--- src/rtl/loader_pkg.sv ---
// Shared types and constants for the program loader that fronts the RV32I core.
package loader_pkg;

  localparam int NUM_REGS = 32;
  localparam int RUN_W    = 16;

  typedef enum logic [2:0] {
    IDLE,
    LOAD,
    RUN,
    DUMP,
    DONE
  } loader_state_t;

endpackage

--- src/rtl/prog_loader.sv ---
// Streams a program into IMEM with the core held in reset, runs the core for a
// fixed number of cycles, then streams x0..x31 back out of the register file.
module prog_loader
  import loader_pkg::*;
#(
  parameter  int IMEM_DEPTH = 256,
  localparam int AW         = $clog2(IMEM_DEPTH)
) (
  input  logic             clk,
  input  logic             n_rst,
  input  logic             start_load,
  input  logic [15:0]      run_cycles,
  input  logic             in_valid,
  input  logic [31:0]      in_data,
  input  logic             in_last,
  output logic             in_ready,
  output logic             imem_we,
  output logic [AW-1:0]    imem_waddr,
  output logic [31:0]      imem_wdata,
  output logic             core_n_rst,
  output logic             core_run,
  output logic [4:0]       rf_raddr,
  input  logic [31:0]      rf_rdata,
  output logic             out_valid,
  output logic [31:0]      out_data,
  output logic             out_last,
  input  logic             out_ready,
  output logic             busy,
  output logic             done
);

  loader_state_t    r_state;
  loader_state_t    w_nextState;

  logic [AW-1:0]    r_waddr;
  logic             r_loadEnd;
  logic [RUN_W-1:0] r_runLen;
  logic [RUN_W-1:0] r_runCnt;
  logic [4:0]       r_idx;

  logic             r_imemWe;
  logic [AW-1:0]    r_imemWaddr;
  logic [31:0]      r_imemWdata;
  logic             r_outValid;
  logic             r_outLast;
  logic [31:0]      r_outData;

  logic             w_inReady;
  logic             w_coreNRst;
  logic             w_coreRun;
  logic             w_busy;
  logic             w_done;
  logic             w_start;
  logic             w_inHs;
  logic             w_outHs;

  always_ff @(posedge clk or negedge n_rst) begin
    if (!n_rst) begin
      r_state <= IDLE;
    end else begin
      r_state <= w_nextState;
    end
  end

  // LOAD lingers one extra cycle after its final handshake so the last write
  // commits while the core is still in reset.
  always_comb begin
    w_nextState = r_state;
    w_inReady   = 1'b0;
    w_coreNRst  = 1'b0;
    w_coreRun   = 1'b0;
    w_busy      = 1'b0;
    w_done      = 1'b0;
    case (r_state)
      IDLE: begin
        if (start_load) w_nextState = LOAD;
      end
      LOAD: begin
        w_busy    = 1'b1;
        w_inReady = !r_loadEnd;
        if (r_loadEnd) w_nextState = (r_runLen == '0) ? DUMP : RUN;
      end
      RUN: begin
        w_busy     = 1'b1;
        w_coreNRst = 1'b1;
        w_coreRun  = 1'b1;
        if (r_runCnt == RUN_W'(1)) w_nextState = DUMP;
      end
      DUMP: begin
        w_busy     = 1'b1;
        w_coreNRst = 1'b1;
        if (w_outHs && r_outLast) w_nextState = DONE;
      end
      DONE: begin
        w_coreNRst = 1'b1;
        w_done     = 1'b1;
        if (start_load) w_nextState = LOAD;
      end
      default: w_nextState = IDLE;
    endcase
  end

  assign w_start = start_load && ((r_state == IDLE) || (r_state == DONE));
  assign w_inHs  = in_valid && w_inReady;
  assign w_outHs = r_outValid && out_ready;

  always_ff @(posedge clk or negedge n_rst) begin
    if (!n_rst) begin
      r_waddr     <= '0;
      r_loadEnd   <= 1'b0;
      r_runLen    <= '0;
      r_runCnt    <= '0;
      r_idx       <= '0;
      r_imemWe    <= 1'b0;
      r_imemWaddr <= '0;
      r_imemWdata <= '0;
      r_outValid  <= 1'b0;
      r_outLast   <= 1'b0;
      r_outData   <= '0;
    end else begin
      r_imemWe <= w_inHs;

      if (w_start) begin
        r_runLen  <= run_cycles;
        r_waddr   <= '0;
        r_runCnt  <= '0;
        r_loadEnd <= 1'b0;
        r_idx     <= '0;
      end

      // The top address ends the load so the program truncates instead of wrapping.
      if (w_inHs) begin
        r_imemWaddr <= r_waddr;
        r_imemWdata <= in_data;
        r_waddr     <= r_waddr + AW'(1);
        if (in_last || (r_waddr == AW'(IMEM_DEPTH - 1))) r_loadEnd <= 1'b1;
      end

      if ((r_state == LOAD) && r_loadEnd) begin
        r_runCnt <= r_runLen;
      end else if (r_state == RUN) begin
        r_runCnt <= r_runCnt - RUN_W'(1);
      end

      // Capture the next register whenever the output slot is empty or draining.
      if (r_state == DUMP) begin
        if (w_outHs && r_outLast) begin
          r_outValid <= 1'b0;
          r_outLast  <= 1'b0;
        end else if (!r_outValid || w_outHs) begin
          r_outData  <= rf_rdata;
          r_outValid <= 1'b1;
          r_outLast  <= (r_idx == 5'(NUM_REGS - 1));
          r_idx      <= r_idx + 5'd1;
        end
      end
    end
  end

  assign in_ready   = w_inReady;
  assign imem_we    = r_imemWe;
  assign imem_waddr = r_imemWaddr;
  assign imem_wdata = r_imemWdata;
  assign core_n_rst = w_coreNRst;
  assign core_run   = w_coreRun;
  assign rf_raddr   = r_idx;
  assign out_valid  = r_outValid;
  assign out_data   = r_outData;
  assign out_last   = r_outLast;
  assign busy       = w_busy;
  assign done       = w_done;

endmodule

--- config.mk ---
export PLATFORM = ihp-sg13g2
export DESIGN_NAME = prog_loader
export DESIGN_NICKNAME = d
export VERILOG_FILES = /design/src/rtl/loader_pkg.sv /design/src/rtl/prog_loader.sv
export SDC_FILE = /design/constraint.sdc
export NUM_CORES = 1
export LEC_CHECK = 0
export BUFFER_PORTS_ARGS = -buffer_cell sg13g2_buf_4
export CORE_ASPECT_RATIO = 0.6
export CORE_MARGIN = 20
export CORE_UTILIZATION = 57
export CTS_BUF_LIST = sg13g2_buf_2 sg13g2_buf_4 sg13g2_buf_8
export CTS_CLUSTER_SIZE = 8
export DETAILED_ROUTE_END_ITERATION = 10
export PLACE_DENSITY = 0.95
export RECOVER_POWER = 25
export SYNTH_ARGS = -nofsm -noshare
export SYNTH_HDL_FRONTEND = slang
export SYNTH_SLANG_ARGS = --single-unit
--- constraint.sdc ---
create_clock -name clk -period 2.25 [get_ports clk]
set_clock_uncertainty 0.1 [all_clocks]
set_input_delay 0.675 -clock clk [delete_from_list [all_inputs] [get_ports clk]]
set_output_delay 0.675 -clock clk [all_outputs]
set_load 0.05 [all_outputs]
==> flow_metrics.py, run 1 <==
metrics = {
    "run_status": {
        "status": "finished, violations left",
        "violations": "fanout limit",
    },
    "route": {
        "vias": 4397,
        "routed_via_density": 6.457,
        "firstDrtPassIters": 4,
        "ant_nets": 0,
        "wl_metal4_um": 877,
        "wl_per_cell_um": 36.98,
        "drt_iter0_drc": 317,
        "metal2_length_um": 13380,
        "wirelength_um": 25180,
        "drc_errors": 0,
        "dr_wl_metal3_um": 10930,
    },
    "yosys": {
        "synth.avg_cell_area_um2": 22.56,
        "synth_compound_area_frac": 0.06095,
        "synth_top_area_frac": 0.6205,
        "yosys.area_share.simple": 0.1016,
        "synth.area.mux_share": 0.1631,
        "yosysTopAreaCell": "dfrbpq_1",
        "synthesis.nets": 520,
        "syn_inst": 434,
        "yosysUniqueCellTypes": 30,
        "ys_seq_area_frac": 0.6205,
        "synth_comb_area_leader": "multiplexers",
        "netlist_area_mm2": 0.009791,
        "synthXorXnorAreaFrac": 0.007413,
        "ys_top_cells_by_area": "dfrbpq_1, mux2_1, o21ai_1",
        "ys.warnings.count": 1,
        "synth-seq-cells": 124,
    },
    "clock_network": {
        "ctsHtreeMaxLevel": 5,
        "ctsHoldBuffers": 0,
        "clk_path_buf_depth": 3,
        "cts_resized": 0,
        "cts.clk_slew.worst_paths_ps": 20,
        "clock_sinks": 124,
        "cts_buffers": 49,
        "cts_tree": "built",
        "cts_setup_buffers": 0,
        "cts-root-buf": "buf_8",
        "clock_latency_ps": 300,
    },
    "min_path": {
        "hold_path_depth": 2,
        "hold_path_class": "reg -> reg",
    },
    "timing": {
        "drv_fanout": 1,
        "timing.slew.headroom": 0.8384,
        "setup_viol": 0,
        "rsz0062_at_grt": "no",
        "fmax_ghz": 0.5246,
        "hold_violations": 0,
        "tns_ps": 0,
        "report.final.slew_viol_count": 0,
        "tightest_slew_ps": 405.1,
        "timing.final.crit_period_ps": 1906,
        "layout_setup_ws_ps": 343.8,
        "finalCritPeriodShare": 0.8472,
    },
    "critical_path": {
        "reg2reg_depth": 6,
        "worst_setup_path_end_kind": "output pin",
        "crit_arrival_ps": 1130,
        "path_max_fanout": 8,
        "startpoint_type": "flop",
        "crit_slowest_cell": "dfrbpq_1",
        "path_cells": "buf_1, nor2_1, nand2_1, inv_2, buf_4",
        "slowest_delay_ps": 170,
        "worst_ep_required_time_ps": 1470,
        "worstSetupPathType": "reg -> out",
    },
    "pwr": {
        "p_seq_frac": 0.446,
        "power_frac_comb": 0.332,
        "clkPwrFrac": 0.222,
        "internal_power_w": 0.007335,
        "power_density_mw_per_mm2": 791.5,
        "irDropWorstVdd_v": 0.006364,
        "p_leak_nw": 342.3,
        "p_sw_w": 0.003333,
        "switching_share": 0.3124,
    },
    "cells_and_area": {
        "drive_gt1_frac": 0.3363,
        "final_common_cell": "buf_4",
        "finalNetCount": 765,
        "antenna-diode-count": 0,
        "fillCellCount": 520,
        "area_delta_synth_final_pct": 37.68,
        "final_cell_mix": "buf_4, dfrbpq_1, mux2_1",
    },
    "global_routing": {
        "antenna_found_initial": 0,
        "track_usage": 0.1140,
        "grt_pass1_wl_um": 37140,
        "grt_pass1_vias": 4566,
        "grt_max_degree": 17,
        "grt.overflow.total": 0,
    },
    "place": {
        "dp_hpwl_um": 17730,
        "dp_slack_ps": 411.7,
        "place_congestion": 0.6079,
        "port_buffers": 170,
    },
    "floorplan": {
        "core_area_mm2": 0.01661,
        "n_tap_cell": 0,
        "dieArea_mm2": 0.02960,
        "rows": 26,
        "die_w_um": 209.2,
        "die_h_um": 141.5,
        "initial_core_util": 0.5896,
        "io_pins": 171,
    },
    "run": {
        "max_cap_violations": 0,
    },
}
==> routing by layer <==
metal / vias to the layer above / track usage / part of all wire
Metal1: 2116 / - / -
Metal2: 2122 / 0.2985 / 0.53
Metal3: 159 / 0.1724 / 0.43
Metal4: 0 / 0.002639 / 0.035
Metal5: - / 0 / 0
==> power groups by stage <==
stage / Clock, W / Sequential, W / Combinational, W
after floorplan: 0 / 0.00557 / 0.00135
final: 0.00237 / 0.00476 / 0.00354
after detailed placement: 0 / 0.00473 / 0.00347
after global routing: 0.00247 / 0.00482 / 0.00370
after CTS: 0.00236 / 0.00475 / 0.00355
after global placement: 0 / 0.00468 / 0.00337
==> area by class of cell <==
class	count	area [µm²]	area share
sequential	124	6075	0.4507
multi-input combinational	267	3260	0.2419
timing repair buffer	222	2881	0.2138
clock inverter	4	21.77	0.001615
inverter	15	85.28	0.006327
clock buffer	49	1156	0.08574
==> flip-flops by register name (all words and copies together), names as in the netlist <==
| signal | count |
|---|---|
| r_waddr | 8 |
| r_runLen | 16 |
| imem_waddr | 8 |
| out_last | 1 |
| r_state | 3 |
| r_loadEnd | 1 |
| out_valid | 1 |
| out_data | 32 |
| imem_we | 1 |
| imem_wdata | 32 |
| rf_raddr | 5 |
| r_runCnt | 16 |
==> per-stage QoR <==
stage / utilization / area [µm²] / cells / hold WS, ps / total power [W]
6_report: 0.8117 / 13480 / 681 / 200.8 / 0.01067
5_1_grt: 0.8117 / 13480 / 681 / 216.1 / 0.01099
4_1_cts: 0.8122 / 13490 / 681 / 194.4 / 0.01066
2_1_floorplan: - / 9791 / 434 / 166.3 / 0.006918
3_3_place_gp: 0.7413 / 12310 / 628 / 182.0 / 0.008050
3_5_place_dp: 0.7413 / 12310 / 628 / 188.2 / 0.008198
==> final timing paths <==
path / to / from / slack (ps)
hold reg to reg: r_runCnt[7] / r_runCnt[7] / 200
max in group asynchronous: out_data[18] / n_rst / 830
min in group asynchronous: imem_wdata[2] / n_rst / 750
setup reg to reg: rf_raddr[4] / r_state[1] / 570
hold / removal: r_runCnt[7] / r_runCnt[7] / 200
setup / recovery: core_run / r_state[2] / 340
==> critical path: cells and delay by family, from the launching register on <==
family | cells | cell delay, ps
buffers and inverters | 3 | 400
AND/OR/NAND/NOR | 2 | 260
flip-flops | 1 | 170
==> Yosys cell counts (all sizes together) <==
master / count
a21o: 2
a21oi: 11
a221oi: 1
a22oi: 7
and2: 3
and4: 2
buf: 28
dfrbpq: 124
inv: 15
mux2: 88
nand2: 28
nand2b: 8
nand3: 14
nand3b: 3
nand4: 4
nor2: 25
nor2b: 3
nor3: 12
nor4: 4
o21ai: 42
or3: 1
or4: 4
xnor2: 1
xor2: 4
==> cell families (layout without fill, tap and decap cells) <==
group / Yosys count / after routing
flip-flops: 124 / 124
XOR/XNOR: 5 / 5
AND/OR/NAND/NOR: 111 / 111
multiplexers: 88 / 88
AO/OA/AOI/OAI: 63 / 63
buffers and inverters: 43 / 290
Power figures use the tool's default switching activity.
==> inputs of run 2 (changes only) <==
- CORE_UTILIZATION: 57 -> 48
- PLACE_DENSITY: 0.95 -> 0.86
- clock period: 2.25 -> 1.63 ns (I/O delays scaled with it)
==> run 2 against run 1 <==
Compared with the run above: the flow still finishes with violations (fanout limit); clock power up 35%; worst hold slack worse by 8.5 ps; setup slack got worse by 310 ps; critical path type unchanged; largest cell class unchanged; largest power group unchanged; highest routed layer is now Metal5.
==> flow_metrics.py, run 2 (synthesis results as in run 1) <==
metrics = {
    "run_status": {
        "status": "finished, violations left",
        "violations": "fanout limit",
    },
    "clock_network": {
        "cts-root-buf": "buf_8",
        "clk_path_buf_depth": 3,
        "cts_tree": "built",
        "cts_buffers": 49,
        "ctsHoldBuffers": 0,
        "cts.clk_slew.worst_paths_ps": 20,
        "clock_latency_ps": 300,
        "ctsHtreeMaxLevel": 5,
        "clock_sinks": 124,
    },
    "place": {
        "dp_slack_ps": 111.2,
        "placed_cell_area_mm2": 0.01243,
        "place_congestion": 0.6200,
        "port_buffers": 170,
        "dp_hpwl_um": 17440,
    },
    "route": {
        "vias": 4132,
        "drt_iter0_drc": 192,
        "drc_errors": 0,
        "routed_via_density": 5.971,
        "ant_nets": 0,
        "firstDrtPassIters": 4,
        "wirelength_um": 21800,
        "wl_per_cell_um": 31.50,
    },
    "timing": {
        "report.final.slew_viol_count": 0,
        "rsz0062_at_grt": "yes",
        "hold_violations": 0,
        "layout_setup_ws_ps": 33.59,
        "setup_viol": 0,
        "drv_fanout": 1,
        "tightest_slew_ps": 255.8,
        "timing.final.crit_period_ps": 1596,
        "fmax_ghz": 0.6264,
        "finalCritPeriodShare": 0.9794,
        "timing.slew.headroom": 0.8980,
    },
    "critical_path": {
        "worstSetupPathType": "reg -> out",
        "worst_setup_path_end_kind": "output pin",
        "setup.worst_path.start": "r_state[0]",
        "crit_arrival_ps": 1010,
        "rrSetupSlack_ps": 180,
        "rr_endpoint": "r_runCnt[5]",
        "cp-endpoint": "core_run",
        "r2r-start": "r_state[0]",
        "path_max_fanout": 8,
        "startpoint_type": "flop",
        "reg2reg_depth": 8,
        "worst_ep_required_time_ps": 1040,
    },
    "run": {
        "max_cap_violations": 0,
    },
    "min_path": {
        "hold_path_class": "reg -> reg",
        "hold_path_depth": 2,
    },
    "pwr": {
        "p_sw_w": 0.004353,
        "switching_share": 0.2998,
        "internal_power_w": 0.01017,
        "power_density_mw_per_mm2": 1068,
        "clkPwrFrac": 0.221,
        "power_frac_comb": 0.330,
        "irDropWorstVdd_v": 0.01856,
        "p_seq_frac": 0.449,
        "p_leak_nw": 498.5,
    },
    "floorplan": {
        "die_h_um": 150.6,
        "io_pins": 171,
        "initial_core_util": 0.5032,
        "dieArea_mm2": 0.03380,
        "rows": 28,
        "die_w_um": 224.4,
        "n_tap_cell": 0,
        "core_area_mm2": 0.01946,
    },
    "cells_and_area": {
        "antenna-diode-count": 0,
        "fin_area_mm2": 0.01360,
        "area_delta_synth_final_pct": 38.90,
        "finalNetCount": 776,
        "drive_gt1_frac": 0.3439,
        "final_common_cell": "buf_4",
        "final_cell_mix": "buf_4, dfrbpq_1, mux2_1",
        "finalCoreUtilization": 0.6989,
    },
    "global_routing": {
        "grt_pass1_vias": 4613,
        "grt_max_degree": 17,
        "track_usage": 0.08735,
        "grt_pass1_wl_um": 33080,
        "antenna_found_initial": 0,
        "grt.overflow.total": 0,
    },
}
run 2: changes by cell type in the layout (fill, tap and decap cells not counted):
| cell | change |
|---|---|
| buf_1 | +3 |
| inv_4 | +1 |
| nor3_2 | +1 |
| buf_2 | +7 |
| nor3_1 | -1 |
| inv_2 | -1 |
| buf_8 | +1 |
run 2: what timing repair did:
action	in CTS	in global routing
resized for setup	0	2
setup buffers	0	0
endpoints found under the setup margin	0	4
run 2: cell type report:
class / count / area, µm²
flip-flops and latches: 124 / 6075
fillers: 820 / 5859
multi-input cells: 267 / 3268
repair buffers: 233 / 2990
clock buffers: 49 / 1156
inverters: 15 / 88.91
clock inverters: 4 / 21.77
run 2: layer usage:
layer   routed length (µm)  global-route usage  share of wire
Metal5                  44                   0         0.0020
Metal4                 527           0.0008159          0.024
Metal3               10970              0.1563           0.50
Metal2               10250              0.1970           0.47
run 2: worst min path at each step:
stage                   from            end
2_1_floorplan    r_runCnt[7]    r_runCnt[7]
3_3_place_gp   imem_waddr[6]  imem_waddr[6]
3_5_place_dp   imem_waddr[6]  imem_waddr[6]
4_1_cts        imem_waddr[6]  imem_waddr[6]
5_1_grt          r_runCnt[7]    r_runCnt[7]
6_report       imem_waddr[6]  imem_waddr[6]
run 2: power groups by stage:
stage | Sequential [W] | Clock, W | Combinational, W
final | 0.00651 | 0.00321 | 0.00479
after global routing | 0.00663 | 0.00340 | 0.00504
after CTS | 0.00652 | 0.00324 | 0.00480
after detailed placement | 0.00654 | 0 | 0.00478
after global placement | 0.00649 | 0 | 0.00470
after floorplan | 0.00769 | 0 | 0.00186
run 2: stage by stage:
stage | hold WS [ps] | setup TNS, ps | total power (W) | cells
after floorplan | 166.3 | 0 | 0.009549 | 434
after global placement | 180.2 | 0 | 0.01119 | 639
after detailed placement | 183.6 | 0 | 0.01133 | 639
after CTS | 190.6 | 0 | 0.01456 | 692
after global routing | 213.3 | -68.91 | 0.01507 | 692
final | 192.3 | 0 | 0.01452 | 692
run 2: worst max-delay path, cell delays in order (launching register included):
cell and delay (ps):
dfrbpq_1 240, nor2_1 120, nand2_1 140, inv_4 80, buf_4 140
==> inputs of run 3 (changes only) <==
- RECOVER_POWER: 25 -> default
==> run 3 against run 2 <==
Compared with the run above: core utilization increased by 0.10 points; wire length shrank 0.11%; critical endpoint unchanged; via count down 0.27%; final cell count did not move; die area stayed put; count of clock-buffer cells in the layout is the same; largest cell class unchanged; global-route usage stayed put; the run still ends with fanout limit unresolved; worst hold slack barely moved; fmax about the same; non-clock buffer count stayed put; flip-flop and latch count unchanged.
==> flow_metrics.py, run 3 (synthesis results as in run 1) <==
metrics = {
    "place": {
        "dp_slack_ps": 111.2,
        "place_congestion": 0.6200,
        "port_buffers": 170,
        "dp_cells": 639,
        "dp_hpwl_um": 17440,
    },
    "pwr": {
        "power_density_mw_per_mm2": 1066,
        "p_leak_nw": 498.0,
        "irDropWorstVdd_v": 0.01861,
    },
    "cells_and_area": {
        "drive_gt1_frac": 0.3555,
        "final_cell_mix": "buf_4, dfrbpq_1, mux2_1",
        "area_delta_synth_final_pct": 39.10,
        "finalNetCount": 776,
        "fin_cells": 692,
        "final_common_cell": "buf_4",
        "antenna-diode-count": 0,
    },
    "global_routing": {
        "antenna_found_initial": 0,
        "grt_pass1_wl_um": 33080,
        "grt_max_degree": 17,
        "track_usage": 0.08735,
        "grt.overflow.total": 0,
        "grt_pass1_vias": 4613,
    },
    "floorplan": {
        "core_area_mm2": 0.01946,
        "dieArea_mm2": 0.03380,
        "rows": 28,
        "n_tap_cell": 0,
        "io_pins": 171,
        "die_w_um": 224.4,
        "initial_core_util": 0.5032,
        "die_h_um": 150.6,
    },
    "clock_network": {
        "ctsHtreeMaxLevel": 5,
        "clock_sinks": 124,
        "cts_buffers": 49,
        "cts_tree": "built",
        "clock_latency_ps": 300,
        "clk_path_buf_depth": 3,
        "cts_setup_buffers": 0,
        "cts-root-buf": "buf_8",
        "cts.clk_slew.worst_paths_ps": 20,
    },
    "critical_path": {
        "worst_ep_required_time_ps": 1040,
        "worst_setup_path_end_kind": "output pin",
        "startpoint_type": "flop",
        "path_max_fanout": 8,
        "crit_arrival_ps": 1010,
        "worstSetupPathType": "reg -> out",
    },
    "timing": {
        "fmax_ghz": 0.6259,
        "layout_setup_ws_ps": 32.17,
        "tightest_slew_ps": 266.1,
        "whs_ps": 192.3,
        "setup_viol": 0,
        "report.final.slew_viol_count": 0,
        "drv_fanout": 1,
        "rsz0062_at_grt": "yes",
        "hold_violations": 0,
        "timing.slew.headroom": 0.8939,
        "timing.final.crit_period_ps": 1598,
        "finalCritPeriodShare": 0.9803,
    },
    "route": {
        "wl_metal4_um": 488,
        "firstDrtPassIters": 4,
        "routed.top_layer": "Metal4",
        "wl_per_cell_um": 31.46,
        "drc_errors": 0,
        "metal2_length_um": 10330,
        "drt_iter0_drc": 222,
        "routed_via_density": 5.955,
        "ant_nets": 0,
        "wirelength_um": 21770,
        "dr_wl_metal3_um": 10960,
        "vias": 4121,
    },
    "run": {
        "max_cap_violations": 0,
    },
    "run_status": {
        "violations": "fanout limit",
        "status": "finished, violations left",
    },
    "min_path": {
        "hold_path_class": "reg -> reg",
    },
}
## run 3: cell count changes in the layout (fill, tap and decap cells not counted)
cell / previous run / this run
buf_1: 51 / 43
buf_2: 9 / 16
buf_4: 170 / 171
## run 3: power breakdown
group / switching [W] / internal, W / total, W
Sequential: 0.000613 / 0.00590 / 0.00651
Combinational: 0.00273 / 0.00207 / 0.00480
Clock: 0.00101 / 0.00220 / 0.00321
## run 3: per-stage QoR
stage          setup TNS, ps  power [W]  utilization  cell area, µm²
6_report                   0    0.01452       0.6999           13620
5_1_grt               -68.91    0.01507       0.6999           13620
4_1_cts                    0    0.01456       0.6994           13610
3_5_place_dp               0    0.01133       0.6388           12430
3_3_place_gp               0    0.01119       0.6388           12430
2_1_floorplan              0   0.009549            -            9791
## run 3: worst paths after layout
| check | startpoint | end | slack [ps] | cells past startpoint |
|---|---|---|---|---|
| worst max-delay path | r_state[0] | core_run | 30 | 4 |
| worst min-delay path | imem_waddr[6] | imem_waddr[6] | 190 | 2 |
| worst max register to register | r_state[0] | r_runCnt[5] | 180 | 8 |
| worst min register to register | imem_waddr[6] | imem_waddr[6] | 190 | 2 |
| max in group asynchronous | n_rst | r_waddr[4] | 690 | 3 |
| min in group asynchronous | n_rst | r_waddr[3] | 320 | 1 |
## run 3: layout make-up
class                      instances  area [µm²]
multi-input combinational        267        3268
sequential                       124        6075
clock buffer                      49        1156
inverter                          15       88.91
fill                             817        5839
timing repair buffer             233        3010
clock inverter                     4       21.77
## run 3: worst max-delay path, stage by stage, from the launching register on
cell and delay (ps):
dfrbpq_1 240, nor2_1 120, nand2_1 140, inv_4 80
buf_4 140
## run 3: layer usage
layer | up-vias | GRT usage
Metal5 | - | 0
Metal4 | 0 | 0.0008159
Metal2 | 1882 | 0.1970
Metal3 | 104 | 0.1563
Metal1 | 2135 | -
## run 3: timing repair
| action | CTS | global route |
|---|---|---|
| gates resized for setup | 0 | 2 |
| hold buffers | 0 | 0 |
| setup endpoints to repair | 0 | 4 |
